**src/rtl/vram_arb.sv**
```systemverilog
// ---------------------------------------------------------------------------
// vram_arb -- arbiter and sequencer for the shared 16x64K VRAM port.
//
// Three requesters share one VRAM port:
//   * video generator : owns every slot where blit_cycle_i is low, never stalls
//   * blitter         : shares blit_cycle_i-high slots with the host
//   * host (SPI path) : shares blit_cycle_i-high slots with the blitter
//
// Timeline for a grant decided in cycle N:
//   N+1 : access presented on vram_* (registered)
//   N+2 : write ack pulse, or read data arrives on vram_data_i
//   N+3 : read data registered on <owner>_data_o (+ ack for host/blitter)
//
// Ports:
//   clk, reset_i                     clock, synchronous active-high reset
//   blit_cycle_i                     1 = free slot, 0 = video slot
//   vgen_sel_i/vgen_addr_i           video read request / address
//   vgen_data_o                      video read data (3-cycle latency)
//   blit_req_i/wr_i/addr_i/data_i    blitter request group
//   blit_ack_o/blit_data_o           blitter completion pulse / read data
//   host_*                           same as blit_* for the host
//   vram_sel_o/wr_o/addr_o/data_o    registered VRAM command
//   vram_data_i                      VRAM read data, one cycle after the read
//
// Handshake (host and blitter): req/wr/addr/data are held stable from the
// cycle req rises until the cycle ack is seen. ack is a single-cycle pulse;
// read data is valid on data_o in the ack cycle and held until the next read
// for that owner completes. req may stay high through ack to ask for the next
// access, which becomes eligible the cycle after ack.
//
// Build option: define VRAM_ARB_HOST_PRIO_EN to give the host fixed priority
// over the blitter in free slots (round-robin pointer then stays 0).
// ---------------------------------------------------------------------------
module vram_arb #(
    parameter int ADDR_W = 16,
    parameter int DATA_W = 16
) (
    input  logic              clk,
    input  logic              reset_i,
    input  logic              blit_cycle_i,
    input  logic              vgen_sel_i,
    input  logic [ADDR_W-1:0] vgen_addr_i,
    output logic [DATA_W-1:0] vgen_data_o,
    input  logic              blit_req_i,
    input  logic              blit_wr_i,
    input  logic [ADDR_W-1:0] blit_addr_i,
    input  logic [DATA_W-1:0] blit_data_i,
    output logic              blit_ack_o,
    output logic [DATA_W-1:0] blit_data_o,
    input  logic              host_req_i,
    input  logic              host_wr_i,
    input  logic [ADDR_W-1:0] host_addr_i,
    input  logic [DATA_W-1:0] host_data_i,
    output logic              host_ack_o,
    output logic [DATA_W-1:0] host_data_o,
    output logic              vram_sel_o,
    output logic              vram_wr_o,
    output logic [ADDR_W-1:0] vram_addr_o,
    output logic [DATA_W-1:0] vram_data_o,
    input  logic [DATA_W-1:0] vram_data_i
);

    typedef enum logic [1:0] {
        OWN_NONE = 2'd0,
        OWN_VID  = 2'd1,
        OWN_BLIT = 2'd2,
        OWN_HOST = 2'd3
    } owner_t;

    // rr: 0 = host goes next on a tie, 1 = blitter goes next.
    logic              r_rr;
    logic              r_host_busy;
    logic              r_blit_busy;
    // Owner pipeline: stage 1 tracks the access on the VRAM port,
    // stage 2 tracks the cycle its read data is on vram_data_i.
    owner_t            r_s1_own;
    logic              r_s1_wr;
    owner_t            r_s2_own;
    logic              r_s2_wr;
    logic              r_vram_sel;
    logic              r_vram_wr;
    logic [ADDR_W-1:0] r_vram_addr;
    logic [DATA_W-1:0] r_vram_data;
    logic [DATA_W-1:0] r_vgen_data;
    logic [DATA_W-1:0] r_blit_data;
    logic [DATA_W-1:0] r_host_data;
    logic              r_blit_ack;
    logic              r_host_ack;

    logic              w_host_elig;
    logic              w_blit_elig;
    owner_t            w_grant;
    logic              w_rr_next;
    logic              w_wr;
    logic [ADDR_W-1:0] w_addr;
    logic [DATA_W-1:0] w_data;
    logic              w_host_ack_next;
    logic              w_blit_ack_next;

    // Busy stays set through the ack cycle, so a req held high across ack
    // is not re-granted until the following cycle.
    always_comb begin
        w_host_elig = host_req_i && !r_host_busy;
        w_blit_elig = blit_req_i && !r_blit_busy;
        w_grant     = OWN_NONE;
        w_rr_next   = r_rr;
        if (!blit_cycle_i) begin
            if (vgen_sel_i) begin
                w_grant = OWN_VID;
            end
        end else begin
`ifdef VRAM_ARB_HOST_PRIO_EN
            w_rr_next = 1'b0;
            if (w_host_elig) begin
                w_grant = OWN_HOST;
            end else if (w_blit_elig) begin
                w_grant = OWN_BLIT;
            end
`else
            if (w_host_elig && w_blit_elig) begin
                w_grant   = r_rr ? OWN_BLIT : OWN_HOST;
                w_rr_next = !r_rr;
            end else if (w_host_elig) begin
                w_grant   = OWN_HOST;
                w_rr_next = 1'b1;
            end else if (w_blit_elig) begin
                w_grant   = OWN_BLIT;
                w_rr_next = 1'b0;
            end
`endif
        end
    end

    // Command mux; fields not driven by the winner hold their last value.
    always_comb begin
        w_wr   = 1'b0;
        w_addr = r_vram_addr;
        w_data = r_vram_data;
        case (w_grant)
            OWN_VID: begin
                w_addr = vgen_addr_i;
            end
            OWN_BLIT: begin
                w_wr   = blit_wr_i;
                w_addr = blit_addr_i;
                w_data = blit_data_i;
            end
            OWN_HOST: begin
                w_wr   = host_wr_i;
                w_addr = host_addr_i;
                w_data = host_data_i;
            end
            default: ;
        endcase
    end

    // Writes ack one stage after issue; reads ack when their data is
    // registered. Both come from the owner pipeline, never from vram_data_i.
    always_comb begin
        w_host_ack_next = ((r_s1_own == OWN_HOST) && r_s1_wr) ||
                          ((r_s2_own == OWN_HOST) && !r_s2_wr);
        w_blit_ack_next = ((r_s1_own == OWN_BLIT) && r_s1_wr) ||
                          ((r_s2_own == OWN_BLIT) && !r_s2_wr);
    end

    always_ff @(posedge clk) begin
        if (reset_i) begin
            r_rr        <= 1'b0;
            r_host_busy <= 1'b0;
            r_blit_busy <= 1'b0;
            r_s1_own    <= OWN_NONE;
            r_s1_wr     <= 1'b0;
            r_s2_own    <= OWN_NONE;
            r_s2_wr     <= 1'b0;
            r_vram_sel  <= 1'b0;
            r_vram_wr   <= 1'b0;
            r_vram_addr <= '0;
            r_vram_data <= '0;
            r_vgen_data <= '0;
            r_blit_data <= '0;
            r_host_data <= '0;
            r_blit_ack  <= 1'b0;
            r_host_ack  <= 1'b0;
        end else begin
            r_rr        <= w_rr_next;
            r_vram_sel  <= (w_grant != OWN_NONE);
            r_vram_wr   <= w_wr;
            r_vram_addr <= w_addr;
            r_vram_data <= w_data;
            r_s1_own    <= w_grant;
            r_s1_wr     <= w_wr;
            r_s2_own    <= r_s1_own;
            r_s2_wr     <= r_s1_wr;
            r_host_ack  <= w_host_ack_next;
            r_blit_ack  <= w_blit_ack_next;

            if (w_grant == OWN_HOST) begin
                r_host_busy <= 1'b1;
            end else if (r_host_ack) begin
                r_host_busy <= 1'b0;
            end
            if (w_grant == OWN_BLIT) begin
                r_blit_busy <= 1'b1;
            end else if (r_blit_ack) begin
                r_blit_busy <= 1'b0;
            end

            if (r_s2_own == OWN_VID) begin
                r_vgen_data <= vram_data_i;
            end
            if ((r_s2_own == OWN_HOST) && !r_s2_wr) begin
                r_host_data <= vram_data_i;
            end
            if ((r_s2_own == OWN_BLIT) && !r_s2_wr) begin
                r_blit_data <= vram_data_i;
            end
        end
    end

    assign vram_sel_o  = r_vram_sel;
    assign vram_wr_o   = r_vram_wr;
    assign vram_addr_o = r_vram_addr;
    assign vram_data_o = r_vram_data;
    assign vgen_data_o = r_vgen_data;
    assign host_ack_o  = r_host_ack;
    assign host_data_o = r_host_data;
    assign blit_ack_o  = r_blit_ack;
    assign blit_data_o = r_blit_data;

endmodule

```
**config.mk**
```make
export PLATFORM = ihp-sg13g2
export DESIGN_NAME = vram_arb
export DESIGN_NICKNAME = d
export VERILOG_FILES = /design/src/rtl/vram_arb.sv
export SDC_FILE = /design/constraint.sdc
export NUM_CORES = 1
export LEC_CHECK = 0
export BUFFER_PORTS_ARGS = -buffer_cell sg13g2_buf_2
export CORE_ASPECT_RATIO = 1.75
export CORE_MARGIN = 24
export CORE_UTILIZATION = 53
export CTS_CLUSTER_DIAMETER = 30
export DETAILED_ROUTE_END_ITERATION = 12
export GPL_TIMING_DRIVEN = 0
export PLACE_DENSITY = 0.91
export SLEW_MARGIN = 20
export SYNTH_ARGS = -nofsm -noshare
export SYNTH_HDL_FRONTEND = slang
export SYNTH_SLANG_ARGS = --single-unit
```
**constraint.sdc**
```tcl
create_clock -name clk -period 2.41 [get_ports clk]
set_input_delay 0.482 -clock clk [delete_from_list [all_inputs] [get_ports clk]]
set_output_delay 0.482 -clock clk [all_outputs]
set_load 0.005 [all_outputs]
```
==> impl_metrics.ini <==
[outcome]
status = finished with violations
violations = max-fanout violations

[pwr]
p_total_mw = 3.96
vdd_drop_max_mv = 5.16
p_leak_nw = 272
p_per_area_mw_per_mm2 = 357

[finish]
drive_gt1_share_pct = 29.0
final_common_cell = buf_2
antenna_cells = 0
final_net_count = 889
fillers = 580
syn_to_final_growth_pct = 43.3
seq_area_mm2 = 0.00451
multi_input_area_mm2 = 0.00275
layout_common_cells = buf_2 (196), nand2_1 (112), dfrbpq_1 (92), tiehi (92), a21oi_1 (70)
instances_no_fill = 787

[synthesis]
syn_avg_cell_area_um2 = 16.9
ys_seq_area_share_pct = 58.2
synth-warning-count = 1
netlist_instances = 457
synthDistinctLibCells = 22
synth_seq_cells = 92
synthesis.area_mm2 = 0.00774

[clock_tree]
htreeDepth = 4
clock-root-buffer = buf_8
holdBufCountCts = 0
cts-resized-gates = 0
clk_path_buf_depth = 2
clock_latency_ps = 290
clk_pin_slew_worst_paths_ps = 30
cts_sinks = 92
post-cts-setup-buffers = 0
cts_tree = done
cts-buffers-inserted = 17

[worst_hold_path]
hold_depth = 2
min_path_type = register to register

[timing]
relSlewSlack_pct = 90.3
setup_violations = 0
grt_setup_unrepaired = no
fmax_mhz = 690
worst_slew_pin_slew_ps = 244
finalClockSkew_ps = 7.32
tns_ps = 0
min_period_ps = 1450
period_share_pct = 60.1
hold_violations = 0
drv_fanout = 1
drv_slew = 0

[global_routing]
antenna_found_initial = 0
grt_pass1_vias = 4372
overflow = 0
grt_usage_pct = 11.0
grt_pass1_wl_um = 33900
grt_max_degree = 17

[setup_path]
critPathCaptureType = register
cp.depth = 8
worstPathCellList = buf_2 > nand3b_1 > a21oi_2 > buf_1 > buf_8 > buf_1 > nand2_1 > a221oi_1
required_ps = 2550
crit_top_cell = buf_1
rr_worst_depth = 7
slowest_stage = buf_1
path_delay_family = buffers and inverters
cp.arrival_ps = 1590
crit_fanout = 8
path_class = input port to register
critPathBufInv = 4
setup.worst_path.start_class = input port
max_stage_delay_ps = 250

[die]
die_area_mm2 = 0.0290
rows = 41
n_tap_cell = 0
core_mm2 = 0.0141
dieHeight_um = 208
start_util_pct = 54.8
num_io_pins = 188
dieWidth_um = 139

[route]
ant_nets = 0
drc = 0
viasPerCell = 5.73
first_pass_iters = 4
dr.first_iter.drc_count = 433
routed_wl_um = 23300
wl_per_cell_um = 29.6
dr_total_vias = 4511

[place]
dp_cells = 766
dp_hpwl_um = 19600
io_buffers = 187
gp_congestion = 0.628

[job]
drv_cap = 0
-- registers in the layout, summed over array words and instances (netlist names) --
signal	flops
blit_ack_o	1
blit_data_o	16
host_ack_o	1
host_data_o	16
r_blit_busy	1
r_host_busy	1
r_rr	1
r_s1_own	2
r_s2_own	2
r_s2_wr	1
vgen_data_o	16
vram_addr_o	16
vram_data_o	16
vram_sel_o	1
vram_wr_o	1
-- synthesized netlist by cell type --
cell	count	area (µm²)
a21oi_1	70	635
a21oi_2	3	43.5
a221oi_1	16	232
a22oi_1	17	184
and2_1	1	9.07
buf_1	16	116
buf_2	9	81.6
buf_4	3	43.5
buf_8	5	118
dfrbpq_1	92	4510
inv_1	21	114
nand2_1	112	813
nand2_2	1	10.9
nand2b_1	20	181
nand3_1	17	154
nand3b_1	3	38.1
nor2_1	6	43.5
nor2_2	1	10.9
nor2b_1	8	72.6
nor2b_2	2	25.4
o21ai_1	33	299
tiehi	1	7.26
-- routing by layer --
layer	routed length (µm)	track usage [%]	up-vias
Metal5	0	0	-
Metal4	1260	0.615	0
Metal3	8940	14.4	191
Metal2	13100	31.3	2118
Metal1	-	-	2202
-- tightest hold or removal path, stage by stage (launching register included) --
cell and delay (ps):
dfrbpq_1 170, nand3_1 40, o21ai_1 40
-- area by class of cell --
class | instances | area share, %
Inverter | 21 | 1.03
Clock inverter | 4 | 0.196
Sequential cell | 92 | 40.6
Tie cell | 92 | 6.02
Multi-Input combinational cell | 310 | 24.8
Clock buffer | 17 | 6.75
Timing Repair Buffer | 218 | 17.3
Buffer | 33 | 3.24
-- cells by family (layout without fill, tap and decap cells) --
family | Yosys count | count (layout) | synth area share, %
other | 1 | 92 | 0.0938
and+or+nand+nor | 171 | 171 | 17.6
DFF | 92 | 92 | 58.2
buffers and inverters | 54 | 293 | 6.12
AOI/OAI and AO/OA | 139 | 139 | 18.0
-- through the flow --
step,util [%],setup slack (ps),cell area (µm²),hold slack [ps]
floorplan,-,1210,8400,265
global placement,71.5,982,10100,270
detailed placement,73.0,680,10300,278
CTS,78.5,975,11100,286
global route,78.5,854,11100,301
finish,78.5,961,11100,284
-- final timing paths --
path	start	end	slack, ps
max	blit_cycle_i	vram_addr_o[13]$_SDFFE_PP0P_	960
min reg2reg	vram_data_o[9]$_SDFFE_PP0P_	vram_data_o[9]$_SDFFE_PP0P_	280
min	vram_data_o[9]$_SDFFE_PP0P_	vram_data_o[9]$_SDFFE_PP0P_	280
max reg2reg	r_host_busy$_SDFFE_PP0P_	vram_addr_o[13]$_SDFFE_PP0P_	1010
-- where the power goes --
part | switching (mW) | internal (mW) | total (mW)
Sequential | 0.0249 | 2.16 | 2.18
Combinational | 0.182 | 0.145 | 0.327
Clock | 0.455 | 0.997 | 1.45
Power figures use the tool's default switching activity.
